==> src/rtl/mem_lsu_pkg.sv <==
// Shared types and helpers for the MEM-stage load/store unit: op encoding,
// FSM states, access size, alignment and byte-lane helpers.
package mem_lsu_pkg;

  typedef enum logic [3:0] {
    LSU_NONE = 4'd0,
    LSU_LB,
    LSU_LH,
    LSU_LW,
    LSU_LBU,
    LSU_LHU,
    LSU_SB,
    LSU_SH,
    LSU_SW
  } lsu_ls_op_t;

  typedef enum logic [1:0] {
    LSU_ST_IDLE,
    LSU_ST_REQ,
    LSU_ST_WAIT
  } lsu_state_t;

  typedef enum logic [1:0] {
    LSU_SZ_B,
    LSU_SZ_H,
    LSU_SZ_W
  } lsu_size_t;

  function automatic logic lsu_is_load(input lsu_ls_op_t op);
    return op inside {LSU_LB, LSU_LH, LSU_LW, LSU_LBU, LSU_LHU};
  endfunction

  function automatic lsu_size_t lsu_size(input lsu_ls_op_t op);
    lsu_size_t sz;
    unique case (op)
      LSU_LB, LSU_LBU, LSU_SB: sz = LSU_SZ_B;
      LSU_LH, LSU_LHU, LSU_SH: sz = LSU_SZ_H;
      default:                 sz = LSU_SZ_W;
    endcase
    return sz;
  endfunction

  function automatic logic lsu_aligned(input lsu_size_t sz, input logic [1:0] lo);
    logic ok;
    unique case (sz)
      LSU_SZ_B: ok = 1'b1;
      LSU_SZ_H: ok = (lo[0] == 1'b0);
      default:  ok = (lo == 2'b00);
    endcase
    return ok;
  endfunction

  function automatic logic [3:0] lsu_be(input lsu_size_t sz, input logic [1:0] lo);
    logic [3:0] be;
    unique case (sz)
      LSU_SZ_B: be = 4'b0001 << lo;
      LSU_SZ_H: be = 4'b0011 << lo;
      default:  be = 4'hF;
    endcase
    return be;
  endfunction

  // Replicating the datum across lanes lets the byte enables pick the lane.
  function automatic logic [31:0] lsu_lane_wdata(input lsu_size_t sz, input logic [31:0] wd);
    logic [31:0] d;
    unique case (sz)
      LSU_SZ_B: d = {4{wd[7:0]}};
      LSU_SZ_H: d = {2{wd[15:0]}};
      default:  d = wd;
    endcase
    return d;
  endfunction

endpackage

==> src/rtl/mem_lsu_if.sv <==
// Data-memory bus between the LSU (master) and memory (slave):
// req/gnt request handshake, rvalid/err response.
interface mem_lsu_if;
  logic        req;
  logic        gnt;
  logic [31:0] addr;
  logic        we;
  logic [3:0]  be;
  logic [31:0] wdata;
  logic        rvalid;
  logic [31:0] rdata;
  logic        err;

  modport master (
    output req, addr, we, be, wdata,
    input  gnt, rvalid, rdata, err
  );

  modport slave (
    input  req, addr, we, be, wdata,
    output gnt, rvalid, rdata, err
  );
endinterface

==> src/rtl/mem_lsu_load_align.sv <==
// Combinational load formatter: selects the byte/half at the access offset
// and sign- or zero-extends it according to the load op.
module mem_lsu_load_align
  import mem_lsu_pkg::*;
(
  input  logic [31:0] i_rdata,
  input  logic [1:0]  i_addr_lo,
  input  lsu_ls_op_t  i_op,
  output logic [31:0] o_data
);

  logic [31:0] w_sh;

  always_comb begin
    w_sh   = i_rdata >> {i_addr_lo, 3'b000};
    o_data = w_sh;
    unique case (i_op)
      LSU_LB:  o_data = {{24{w_sh[7]}}, w_sh[7:0]};
      LSU_LBU: o_data = {24'd0, w_sh[7:0]};
      LSU_LH:  o_data = {{16{w_sh[15]}}, w_sh[15:0]};
      LSU_LHU: o_data = {16'd0, w_sh[15:0]};
      default: o_data = w_sh;
    endcase
  end

endmodule

==> src/rtl/mem_lsu.sv <==
// MEM-stage load/store unit: masters the data-memory bus, stalls the pipe
// while a transaction is outstanding. Optional WAIT watchdog: COTM32_LSU_TIMEOUT_EN.
module mem_lsu
  import mem_lsu_pkg::*;
#(
  parameter int unsigned TIMEOUT_CYCLES = 255
) (
  input  logic        i_clk,
  input  logic        i_rst_n,
  input  logic        i_valid,
  input  lsu_ls_op_t  i_ls_op,
  input  logic [31:0] i_addr,
  input  logic [31:0] i_wdata,
  input  logic        i_flush,
  output logic        o_stall,
  output logic        o_done,
  output logic [31:0] o_rdata,
  output logic        o_t_load_addr_misaligned,
  output logic        o_t_store_addr_misaligned,
  output logic        o_t_load_access_fault,
  output logic        o_t_store_access_fault,
  mem_lsu_if.master   bus
);

  lsu_state_t  r_state, w_next;
  lsu_ls_op_t  r_op;
  logic [29:0] r_waddr;
  logic [1:0]  r_addr_lo;
  logic [3:0]  r_be;
  logic [31:0] r_wdata;
  logic        r_we;
  logic        r_killed;

  lsu_size_t   w_size;
  logic        w_req_op, w_aligned, w_accept, w_misal;
  logic        w_timeout, w_rsp, w_err, w_keep, w_ld_op;
  logic [31:0] w_ld_data;

  assign w_size    = lsu_size(i_ls_op);
  assign w_req_op  = (r_state == LSU_ST_IDLE) & i_valid & (i_ls_op != LSU_NONE) & ~i_flush;
  assign w_aligned = lsu_aligned(w_size, i_addr[1:0]);
  assign w_accept  = w_req_op & w_aligned;
  assign w_misal   = w_req_op & ~w_aligned;

  // A real response wins over a watchdog expiry landing in the same cycle.
  assign w_rsp   = (r_state == LSU_ST_WAIT) & (bus.rvalid | w_timeout);
  assign w_err   = bus.rvalid ? bus.err : 1'b1;
  assign w_keep  = w_rsp & ~r_killed & ~i_flush;
  assign w_ld_op = lsu_is_load(r_op);

`ifdef COTM32_LSU_TIMEOUT_EN
  localparam int unsigned CNT_W = $clog2(TIMEOUT_CYCLES + 1);
  logic [CNT_W-1:0] r_wait_cnt;

  always_ff @(posedge i_clk or negedge i_rst_n) begin
    if (!i_rst_n) begin
      r_wait_cnt <= '0;
    end else if ((r_state == LSU_ST_WAIT) && !w_rsp) begin
      r_wait_cnt <= r_wait_cnt + CNT_W'(1);
    end else begin
      r_wait_cnt <= '0;
    end
  end

  assign w_timeout = (r_state == LSU_ST_WAIT) && (r_wait_cnt == CNT_W'(TIMEOUT_CYCLES - 1));
`else
  logic w_unused_timeout;
  assign w_unused_timeout = (TIMEOUT_CYCLES != 0);
  assign w_timeout        = 1'b0;
`endif

  mem_lsu_load_align u_load_align (
    .i_rdata   (bus.rdata),
    .i_addr_lo (r_addr_lo),
    .i_op      (r_op),
    .o_data    (w_ld_data)
  );

  always_ff @(posedge i_clk or negedge i_rst_n) begin
    if (!i_rst_n) begin
      r_state <= LSU_ST_IDLE;
    end else begin
      r_state <= w_next;
    end
  end

  always_ff @(posedge i_clk or negedge i_rst_n) begin
    if (!i_rst_n) begin
      r_op      <= LSU_NONE;
      r_waddr   <= '0;
      r_addr_lo <= '0;
      r_be      <= '0;
      r_wdata   <= '0;
      r_we      <= 1'b0;
      r_killed  <= 1'b0;
    end else begin
      if (w_accept) begin
        r_op      <= i_ls_op;
        r_waddr   <= i_addr[31:2];
        r_addr_lo <= i_addr[1:0];
        r_be      <= lsu_be(w_size, i_addr[1:0]);
        r_wdata   <= lsu_lane_wdata(w_size, i_wdata);
        r_we      <= ~lsu_is_load(i_ls_op);
        r_killed  <= 1'b0;
      end else if ((r_state != LSU_ST_IDLE) && i_flush) begin
        r_killed  <= 1'b1;
      end
    end
  end

  always_comb begin
    w_next                    = r_state;
    o_stall                   = 1'b0;
    o_done                    = 1'b0;
    o_rdata                   = '0;
    o_t_load_addr_misaligned  = 1'b0;
    o_t_store_addr_misaligned = 1'b0;
    o_t_load_access_fault     = 1'b0;
    o_t_store_access_fault    = 1'b0;
    unique case (r_state)
      LSU_ST_IDLE: begin
        if (w_accept) begin
          w_next  = LSU_ST_REQ;
          o_stall = 1'b1;
        end
        if (w_misal) begin
          o_done                    = 1'b1;
          o_t_load_addr_misaligned  = lsu_is_load(i_ls_op);
          o_t_store_addr_misaligned = ~lsu_is_load(i_ls_op);
        end
      end
      LSU_ST_REQ: begin
        o_stall = 1'b1;
        if (bus.gnt) w_next = LSU_ST_WAIT;
      end
      LSU_ST_WAIT: begin
        if (w_rsp) begin
          w_next = LSU_ST_IDLE;
          if (w_keep) begin
            o_done = 1'b1;
            if (w_err) begin
              o_t_load_access_fault  = w_ld_op;
              o_t_store_access_fault = ~w_ld_op;
            end else if (w_ld_op) begin
              o_rdata = w_ld_data;
            end
          end
        end else begin
          o_stall = 1'b1;
        end
      end
      default: w_next = LSU_ST_IDLE;
    endcase
  end

  assign bus.req   = (r_state == LSU_ST_REQ);
  assign bus.addr  = {r_waddr, 2'b00};
  assign bus.we    = r_we;
  assign bus.be    = r_be;
  assign bus.wdata = r_wdata;

endmodule

==> src/flat_wrapper.sv <==
// flat-port wrapper written by rule: the top's interface ports become plain ports
module mem_lsu_flat import mem_lsu_pkg::*;
#(
  parameter int unsigned TIMEOUT_CYCLES = 255
)
  (i_clk, i_rst_n, i_valid, i_ls_op, i_addr, i_wdata, i_flush, o_stall, o_done, o_rdata, o_t_load_addr_misaligned, o_t_store_addr_misaligned, o_t_load_access_fault, o_t_store_access_fault, bus_req, bus_addr, bus_we, bus_be, bus_wdata, bus_gnt, bus_rvalid, bus_rdata, bus_err);
  mem_lsu_if bus_i ();
  input  logic i_clk;
  input  logic i_rst_n;
  input  logic i_valid;
  input  lsu_ls_op_t i_ls_op;
  input  logic [31:0] i_addr;
  input  logic [31:0] i_wdata;
  input  logic i_flush;
  output logic o_stall;
  output logic o_done;
  output logic [31:0] o_rdata;
  output logic o_t_load_addr_misaligned;
  output logic o_t_store_addr_misaligned;
  output logic o_t_load_access_fault;
  output logic o_t_store_access_fault;
  output wire logic [$bits(bus_i.req)-1:0] bus_req;
  output wire logic [$bits(bus_i.addr)-1:0] bus_addr;
  output wire logic [$bits(bus_i.we)-1:0] bus_we;
  output wire logic [$bits(bus_i.be)-1:0] bus_be;
  output wire logic [$bits(bus_i.wdata)-1:0] bus_wdata;
  input wire logic [$bits(bus_i.gnt)-1:0] bus_gnt;
  input wire logic [$bits(bus_i.rvalid)-1:0] bus_rvalid;
  input wire logic [$bits(bus_i.rdata)-1:0] bus_rdata;
  input wire logic [$bits(bus_i.err)-1:0] bus_err;
  assign bus_req = bus_i.req;
  assign bus_addr = bus_i.addr;
  assign bus_we = bus_i.we;
  assign bus_be = bus_i.be;
  assign bus_wdata = bus_i.wdata;
  assign bus_i.gnt = bus_gnt;
  assign bus_i.rvalid = bus_rvalid;
  assign bus_i.rdata = bus_rdata;
  assign bus_i.err = bus_err;
  mem_lsu #(.TIMEOUT_CYCLES(TIMEOUT_CYCLES)) u_core (.i_clk(i_clk), .i_rst_n(i_rst_n), .i_valid(i_valid), .i_ls_op(i_ls_op), .i_addr(i_addr), .i_wdata(i_wdata), .i_flush(i_flush), .o_stall(o_stall), .o_done(o_done), .o_rdata(o_rdata), .o_t_load_addr_misaligned(o_t_load_addr_misaligned), .o_t_store_addr_misaligned(o_t_store_addr_misaligned), .o_t_load_access_fault(o_t_load_access_fault), .o_t_store_access_fault(o_t_store_access_fault), .bus(bus_i));
endmodule
==> config.mk <==
export PLATFORM = asap7
export DESIGN_NAME = mem_lsu_flat
export DESIGN_NICKNAME = d
export VERILOG_FILES = /design/src/rtl/mem_lsu_pkg.sv /design/src/rtl/mem_lsu_if.sv /design/src/rtl/mem_lsu_load_align.sv /design/src/rtl/mem_lsu.sv /design/src/flat_wrapper.sv
export SDC_FILE = /design/constraint.sdc
export NUM_CORES = 1
export LEC_CHECK = 0
export ABC_AREA = 1
export BUFFER_PORTS_ARGS = -buffer_cell BUFx4_ASAP7_75t_R
export CAP_MARGIN = 0
export CORE_MARGIN = 1
export CORE_UTILIZATION = 57
export CORNER = TC
export DETAILED_ROUTE_END_ITERATION = 8
export PLACE_DENSITY = 0.89
export REMOVE_ABC_BUFFERS = 1
export SETUP_SLACK_MARGIN = 50.0
export SKIP_CTS_REPAIR_TIMING = 1
export SYNTH_ARGS = -nofsm -noshare
export SYNTH_HDL_FRONTEND = slang
export SYNTH_SLANG_ARGS = --single-unit
==> constraint.sdc <==
# times in ps, capacitances in fF
create_clock -name i_clk -period 900 [get_ports i_clk]
set_clock_uncertainty 20 [all_clocks]
set_input_delay 225 -clock i_clk [delete_from_list [all_inputs] [get_ports i_clk]]
set_output_delay 225 -clock i_clk [all_outputs]
set_load 1 [all_outputs]
==> results of run 1 <==
[cells in the mapped netlist, drive strengths merged]
cell type,n,area share (%)
INV,151,8.0
NAND2,126,13
OAI21,82,11
DFFASRHQN,76,34
AOI21,57,8.0
NOR2,51,5.6
BUF,40,4.9
AND2,27,2.8
NAND3,27,5.2
OA21,19,2.3
AO21,14,1.5
AND3,5,0.54
AO22,4,0.63
NOR3,2,0.38
OA211,1,0.14
OR3,1,0.10
TIEHI,1,0.052
TIELO,1,0.052
XNOR2,1,0.21
XOR2,1,0.19
[metrics by stage]
step           instance area, µm²  util [%]  power [mW]  TNS, ps
2_1_floorplan                82.8         -       0.415    -8640
3_3_place_gp                  107      75.1       0.511        0
3_5_place_dp                  107      75.1       0.513        0
4_1_cts                       109      76.2       0.575        0
5_1_grt                       109      76.5       0.596        0
6_report                      109      76.5       0.573        0
[cells in the final DEF (no fill, tap or decap)]
cell type	instances
NAND2x2	4
NAND2x1	122
INVx4	1
NOR2x2	4
NOR2x1	47
TIEHIx1	76
TIELOx1	2
AO22x1	4
OA21x2	19
AOI21x1	57
INVx1	146
INVx3	2
BUFx3	3
BUFx8	1
AND2x2	27
INVx2	4
BUFx24	1
XNOR2x1	1
AND3x1	4
NOR3x1	2
NAND3x1	27
AO21x1	14
XOR2x2	1
AND3x2	1
BUFx4	221
OA211x2	1
DFFASRHQNx1	76
BUFx10	2
INVx5	1
OAI21x1	82
OR3x1	1
[worst paths after layout]
check	start	end	slack, ps	cells past startpoint
worst max-delay path	i_ls_op[0]	o_done	168	8
worst min-delay path	u_core.bus.wdata[28]	u_core.bus.wdata[28]	51	3
worst max register to register	u_core.r_state[0]	u_core.r_waddr[17]	493	8
worst min register to register	u_core.bus.wdata[28]	u_core.bus.wdata[28]	51	3
max in group asynchronous	i_rst_n	u_core.r_addr_lo[0]	625	1
min in group asynchronous	i_rst_n	u_core.r_waddr[0]	160	1
[logic make-up (layout without fill, tap and decap cells)]
family,Yosys count,count (layout),synth area share [%]
xor gates and xnor gates,2,2,0.401
AOI/OAI and AO/OA,177,177,24.0
and+or+nand+nor,239,239,28.1
buffers and inverters,191,382,12.9
other,2,78,0.105
DFF,76,76,34.5
[cell type report]
class / count / area, µm²
Multi-Input combinational cell: 418 / 43.9
Clock buffer: 11 / 1.30
Timing Repair Buffer: 217 / 22.5
Clock inverter: 3 / 0.262
Fill cell: 758 / 33.6
Inverter: 151 / 6.69
Tie cell: 78 / 3.41
Sequential cell: 76 / 28.8
Tap cell: 88 / 2.57
[sequential cells by signal (all words and copies together) (netlist names)]
| signal | count |
|---|---|
| u_core.r_killed | 1 |
| u_core.r_op | 4 |
| u_core.bus.be | 4 |
| u_core.r_waddr | 30 |
| u_core.r_state | 2 |
| u_core.bus.we | 1 |
| u_core.r_addr_lo | 2 |
| u_core.bus.wdata | 32 |
[routing by layer]
metal  global-route usage (%)  wire, µm
M2                       23.5       589
M7                          0         0
M3                       20.1       799
M6                          0         0
M4                       5.89       268
M5                       4.69       116
[where the power goes]
| group | internal, mW | leakage, nW | switching, mW |
|---|---|---|---|
| Combinational | 0.156 | 67.7 | 0.186 |
| Clock | 0.0280 | 1.93 | 0.0344 |
| Sequential | 0.153 | 12.7 | 0.0145 |
| Total | 0.337 | 82.3 | 0.235 |
[critical path, cell delays in order]
cell and delay (ps):
BUFx4 31, XOR2x2 69, NOR2x2 51, NAND2x2 22
AND3x2 35, INVx2 15, NAND2x2 11, BUFx4 24
==> flow_summary_export.csv, run 1 <==
group,metric,value,unit
synth,syn_inst,687,
worst_hold_path,hold_class,"reg -> reg",
sta,drv_slew,0,
routing,dr.pass1.iters,2,
sta,fmax,1370,MHz
run_status,outcome,"finished clean",
routing,drt_iter0_markers,108,
cts,insertion_delay,62,ps
power,p_per_area,5230,mW/mm²
critical_path,critPathKind,"in -> out",
routing,wl,1770,µm
sta,fin_crit,732,ps
sta,setup_violations,0,
layout,drive_gt1_share,30.7,%
sta,worst_slew_pin_slew,233,ps
die,rows,44,
cts,numClockSinks,76,
global_route,track_usage,11.0,%
power,p_leak,82.3,nW
synth,netlist_area,83.5,µm²
power,ir_drop,1.51,mV
synth,avgSynthCellArea,0.122,µm²
sta,relSlewSlack,27.2,%
cts,cts-buffers-inserted,9,
placed_design,placedCellCount,1027,
die,pin_count,215,
sta,hold_viol,0,
global_route,grt_pass1_wl,2810,µm
cts,cts_buffer_depth,2,
critical_path,crit_fanout,12,
routing,avgRoutedWirePerCell,1.70,µm
synth,yosysWarningCount,1,
sta,rsz0062_at_grt,"no",
cts,cts_root_buffer,"BUFx4",
layout,syn2layout_area_growth,31.0,%
global_route,overflow,0,
cts,clk_pin_slew,23,ps
layout,diodes,0,
cts,h-tree-depth,3,
placed_design,place_ws,169,ps
routing,via_per_inst,6.19,
sta,layout_setup_ws,168,ps
sta,fin_crit_sh,81.3,%
synth,ys_ff_latch,76,
routing,final_antenna_net_count,0,
global_route,first_global_vias,6106,
die,start_util,58.4,%
die,die_x,14.1,µm
critical_path,cp.arrival,487,ps
critical_path,critPathLaunchType,"input pin",
routing,drc,0,
routing,vias,6452,
sta,fin_hold_ws,51.2,ps
critical_path,end_kind,"primary output",
run,cap_viol_max_count,0,
die,core,143,µm²
synth,synth_cell_type_count,29,
layout,stdcell_count,1042,
placed_design,io_buffer_count,212,
die,die_h,14.1,µm
global_route,grt_max_degree,145,
placed_design,place_hpwl,1410,µm
die,die_area,199,µm²
critical_path,crit_required,655,ps
synth,ys_seq_area_share,34.5,%
cts,cts_tree,"done",
placed_design,gp_congestion,0.572,
layout,fin_nets,1058,
Power figures use the tool's default switching activity.
==> run 2, diff against run 1 <==
- CORE_UTILIZATION: 57 -> 53
- PLACE_DENSITY: 0.89 -> 0.84
- clock period: 900 -> 695 ps (I/O delays scaled with it)
==> run 2 against run 1 <==
Effect of this change: clock power up 30%; utilization down 6.3 points; non-clock buffer count unchanged; register-to-register slack worse by 160 ps; power up 29%; count of clock-buffer cells in the layout up 2; sequential power up 31%; sequential share of layout area about the same; worst hold slack worse by 0.13 ps; critical path depth unchanged; largest cell class unchanged.
==> flow_summary_export.csv, run 2 (synthesis gave the netlist of run 1 again) <==
group,metric,value,unit
die,die_area,212,µm²
critical_path,crit_end,"o_done",
global_route,overflow,0,
sta,drv_slew,0,
critical_path,r2r_end,"u_core.bus.wdata[25]",
power,p_per_area,6780,mW/mm²
critical_path,crit_chain,"BUFx4 -> XOR2x2 -> NOR2x2 -> NAND2x2 -> AND3x2 -> INVx2 -> NAND2x2 -> BUFx4",
sta,hold_viol,0,
die,pin_count,215,
cts,insertion_delay,64,ps
routing,via_per_inst,6.07,
critical_path,crit_fanout,12,
cts,cts_tree,"done",
routing,final_antenna_net_count,0,
sta,rsz0062_at_grt,"no",
cts,numClockSinks,76,
routing,drc,0,
layout,fin_nets,1058,
critical_path,cp-startpoint,"i_ls_op[0]",
placed_design,place_ws,63.3,ps
placed_design,gp_congestion,0.580,
die,die_h,14.6,µm
power,power,0.741,mW
sta,layout_setup_ws,63.9,ps
cts,clk_pin_slew,24,ps
routing,dr.pass1.iters,4,
run,cap_viol_max_count,0,
routing,avgRoutedWirePerCell,1.70,µm
layout,diodes,0,
critical_path,crit_slowest_cell,"XOR2x2",
critical_path,reg2reg_depth,7,
sta,relSlewSlack,22.5,%
critical_path,cp.arrival,437,ps
layout,final_core_util,70.2,%
routing,drt_iter0_markers,180,
die,core,156,µm²
layout,final_cell_mix,"BUFx4, INVx1, NAND2x1",
cts,cts_root_buffer,"BUFx4",
layout,drive_gt1_share,30.9,%
placed_design,place_hpwl,1420,µm
placed_design,io_buffer_count,212,
routing,wl,1780,µm
cts,h-tree-depth,3,
sta,setup_violations,0,
global_route,grt_pass1_wl,2910,µm
sta,fmax,1580,MHz
routing,vias,6362,
cts,cts_buffer_depth,2,
power,ir_drop,2.37,mV
sta,setup_tns,0,ps
global_route,grt_max_degree,145,
die,start_util,53.7,%
critical_path,critPathLaunchType,"input pin",
run_status,outcome,"finished clean",
critical_path,r2r_start,"u_core.r_state[0]",
critical_path,ff2ff_setup_slack,330,ps
worst_hold_path,hold_class,"reg -> reg",
power,p_leak,81.3,nW
sta,fin_crit_sh,90.8,%
cts,cts-buffers-inserted,9,
placed_design,placedCellCount,1032,
layout,syn2layout_area_growth,30.8,%
die,die_x,14.6,µm
sta,fin_crit,631,ps
global_route,track_usage,10.6,%
critical_path,critPathKind,"in -> out",
critical_path,slowest_delay,70,ps
layout,stdcell_count,1048,
critical_path,end_kind,"primary output",
layout,largest_register_ffs,32,
critical_path,crit_required,501,ps
layout,final_common_cell,"BUFx4",
sta,worst_slew_pin_slew,248,ps
critical_path,cp_top_family,"simple AND/OR/NAND/NOR gates",
global_route,first_global_vias,6127,
critical_path,crit_buf_inv,3,
critical_path,cp.depth,8,
die,rows,46,
[run 2: changes by cell type in the layout (fill, tap and decap cells not counted), sizes merged]
cell  previous run  this run
BUF            228       230
[run 2: where the power goes]
part / total (mW) / internal [mW] / switching, mW
Sequential: 0.219 / 0.198 / 0.0207
Clock: 0.0809 / 0.0355 / 0.0454
Combinational: 0.441 / 0.202 / 0.239
Total: 0.741 / 0.436 / 0.305
[run 2: cell type report]
class                      count  area [µm²]
tie                           78        3.41
tap                           92        2.68
timing repair buffer         217        22.2
inverter                     151        6.69
multi-input combinational    418        43.9
fill                         828        46.3
clock inverter                 3       0.248
clock buffer                  13        1.34
sequential                    76        28.8
[run 2: worst min path at each step]
| stage | slack (ps) | start | endpoint | cells after the start |
|---|---|---|---|---|
| 3_5_place_dp | 52 | u_core.bus.wdata[5] | u_core.bus.wdata[5] | 3 |
| 3_3_place_gp | 52 | u_core.bus.wdata[5] | u_core.bus.wdata[5] | 3 |
| 4_1_cts | 51 | u_core.bus.wdata[5] | u_core.bus.wdata[5] | 3 |
| 2_1_floorplan | 51 | u_core.r_killed | u_core.r_killed | 2 |
| 6_report | 51 | u_core.bus.wdata[25] | u_core.bus.wdata[25] | 3 |
| 5_1_grt | 55 | u_core.bus.be[0] | u_core.bus.be[0] | 3 |
[run 2: worst register-to-register path, stage by stage, from the launching register on]
cell and delay, ps:
DFFASRHQNx1 69, AND2x2 34, NAND2x1 16, NOR2x1 16, OAI21x1 15, BUFx10 71, NAND2x1 90, OAI21x1 14
[run 2: through the flow]
step | cell area [µm²] | hold WS [ps]
after global routing | 109 | 54.8
after CTS | 109 | 51.2
after global placement | 108 | 51.5
after floorplan | 82.8 | 51.2
after detailed placement | 108 | 52.0
final | 109 | 51.1
[run 2: per-layer routing]
layer  track usage, %  up-vias  wire [µm]  part of all wire [%]
M1                  -     2536          -                     -
M2               23.4     3283        639                    36
M3               19.2      432        784                    44
M4               5.67      111        257                    14
M5               3.95        0        100                   5.6
M6                  0        0          0                     0
M7                  0        -          0                     0
==> run 3, diff against run 2 <==
- RECOVER_POWER: not set -> 100
==> run 3 against run 2 <==
Effect of this change: the run now ends with capacitance limit, slew limit, setup timing unresolved; utilization shrank 0.22 points; first-iteration DRC count decreased by 14%; register-to-register slack worse by 240 ps; sequential cell count unchanged; routed wire length barely moved; critical path depth decreased by 1; clock power is essentially flat; combinational power up 1%; final cell count unchanged; via count about the same; non-clock buffer count unchanged; power increased by 0.74%; critical path type is now in -> reg.
==> flow_summary_export.csv, run 3 (synthesis gave the netlist of run 1 again) <==
group,metric,value,unit
sta,setup_tns,-152,ps
sta,fin_crit,709,ps
sta,setup_violations,18,
cts,insertion_delay,64,ps
placed_design,placedCellCount,1032,
critical_path,reg2reg_depth,7,
power,ir_drop,2.35,mV
worst_hold_path,hold_depth,3,
cts,cts_root_buffer,"BUFx4",
routing,drt_iter0_markers,154,
critical_path,r2r_end,"u_core.bus.wdata[25]",
cts,cts_buffer_depth,2,
critical_path,crit_chain,"BUFx2 -> XOR2x2 -> NOR3x1 -> OAI21x1 -> BUFx3 -> NAND2x1 -> OAI21x1",
power,p_per_area,6850,mW/mm²
routing,via_per_inst,6.08,
worst_hold_path,hold_class,"reg -> reg",
global_route,track_usage,10.6,%
critical_path,crit_slowest_cell,"BUFx3",
layout,largest_register_ffs,32,
run_status,violations,"capacitance limit, slew limit, setup timing",
critical_path,crit_fanout,144,
layout,stdcell_count,1048,
global_route,grt_pass1_wl,2910,µm
global_route,grt_max_degree,145,
worst_hold_path,holdPathEnd,"u_core.bus.wdata[25]",
placed_design,gp_congestion,0.580,
global_route,overflow,0,
cts,h-tree-depth,3,
layout,final_cell_mix,"BUFx4, INVx1, NAND2x1",
routing,drc,0,
die,pin_count,215,
critical_path,cp.arrival,724,ps
routing,final_antenna_net_count,0,
die,die_area,212,µm²
global_route,first_global_vias,6127,
cts,clk_pin_slew,24,ps
layout,fin_nets,1058,
sta,rsz0062_at_grt,"no",
die,core,156,µm²
cts,cts_tree,"done",
cts,numClockSinks,76,
placed_design,place_hpwl,1420,µm
routing,vias,6367,
critical_path,crit_required,710,ps
layout,syn2layout_area_growth,30.4,%
critical_path,cp_top_family,"buffers and inverters",
run,cap_viol_max_count,1,
critical_path,critPathKind,"in -> reg",
critical_path,crit_top_cell,"OAI21x1",
critical_path,end_kind,"flop",
routing,dr.pass1.iters,3,
layout,final_common_cell,"BUFx4",
die,die_x,14.6,µm
sta,fmax,1410,MHz
sta,relSlewSlack,-148,%
sta,fin_hold_ws,51.0,ps
routing,wl,1780,µm
layout,diodes,0,
die,rows,46,
sta,fin_crit_sh,102,%
placed_design,io_buffer_count,212,
critical_path,critPathLaunchType,"input pin",
critical_path,ff2ff_setup_slack,94,ps
routing,avgRoutedWirePerCell,1.70,µm
sta,layout_setup_ws,-13.9,ps
sta,hold_viol,0,
critical_path,r2r_start,"u_core.r_state[0]",
cts,cts-buffers-inserted,9,
die,die_h,14.6,µm
layout,fillCellCount,836,
sta,worst_slew_pin_slew,794,ps
power,p_leak,80.4,nW
layout,drive_gt1_share,30.4,%
critical_path,crit_buf_inv,2,
worst_hold_path,hp-start,"u_core.bus.wdata[25]",
run_status,outcome,"finished, violations left",
sta,drv_slew,222,
critical_path,slowest_delay,127,ps
die,start_util,53.7,%
==> run 3: changes by cell type in the layout (fill, tap and decap cells not counted), moves of 2 or more <==
cell | previous run | this run
INVx2 | 4 | 2
BUFx2 | 3 | 6
INVx1 | 146 | 148
BUFx4 | 221 | 219
==> run 3: worst max path at each step <==
stage / start / endpoint / cells past startpoint
finish: i_ls_op[0] / u_core.bus.wdata[25] / 7
global route: i_flush / o_rdata[29] / 8
CTS: i_ls_op[0] / o_done / 8
detailed placement: i_ls_op[0] / o_done / 8
global placement: i_ls_op[0] / o_done / 8
floorplan: i_ls_op[2] / o_stall / 4
==> run 3: where the power goes <==
part / switching (mW) / leakage (nW) / internal [mW]
Sequential: 0.0205 / 12.7 / 0.198
Clock: 0.0454 / 1.87 / 0.0355
Combinational: 0.239 / 65.8 / 0.208
==> run 3: layout make-up <==
type	count	area, µm²	share of cell area [%]
Sequential cell	76	28.8	26.4
Tie cell	78	3.41	3.13
Multi-Input combinational cell	418	43.8	40.2
Clock inverter	3	0.248	0.228
Clock buffer	13	1.34	1.23
Timing Repair Buffer	217	22.0	20.2
Tap cell	92	2.68	2.46
Inverter	151	6.66	6.12
==> run 3: per-stage QoR <==
step	power, mW	setup WS, ps	cell area (µm²)	util (%)
4_1_cts	0.746	62.6	109	70.2
3_5_place_dp	0.666	63.3	108	69.2
3_3_place_gp	0.663	65.6	108	69.2
5_1_grt	0.775	33.3	109	70.0
2_1_floorplan	0.537	-374	82.8	-
6_report	0.746	-13.9	109	70.0
==> run 3: routing by layer <==
metal,share of wire (%),routed length [µm],vias up,global-route usage (%)
M1,-,-,2536,-
M2,36,639,3293,23.4
M3,44,785,429,19.2
M4,14,257,109,5.67
M5,5.6,100,0,3.95
M6,0,0,0,0
M7,0,0,-,0
==> run 3: tightest hold or removal path, cell delays in order (launching register included) <==
cell and delay [ps]:
DFFASRHQNx1 55, INVx1 11, NAND2x1 14, OAI21x1 8
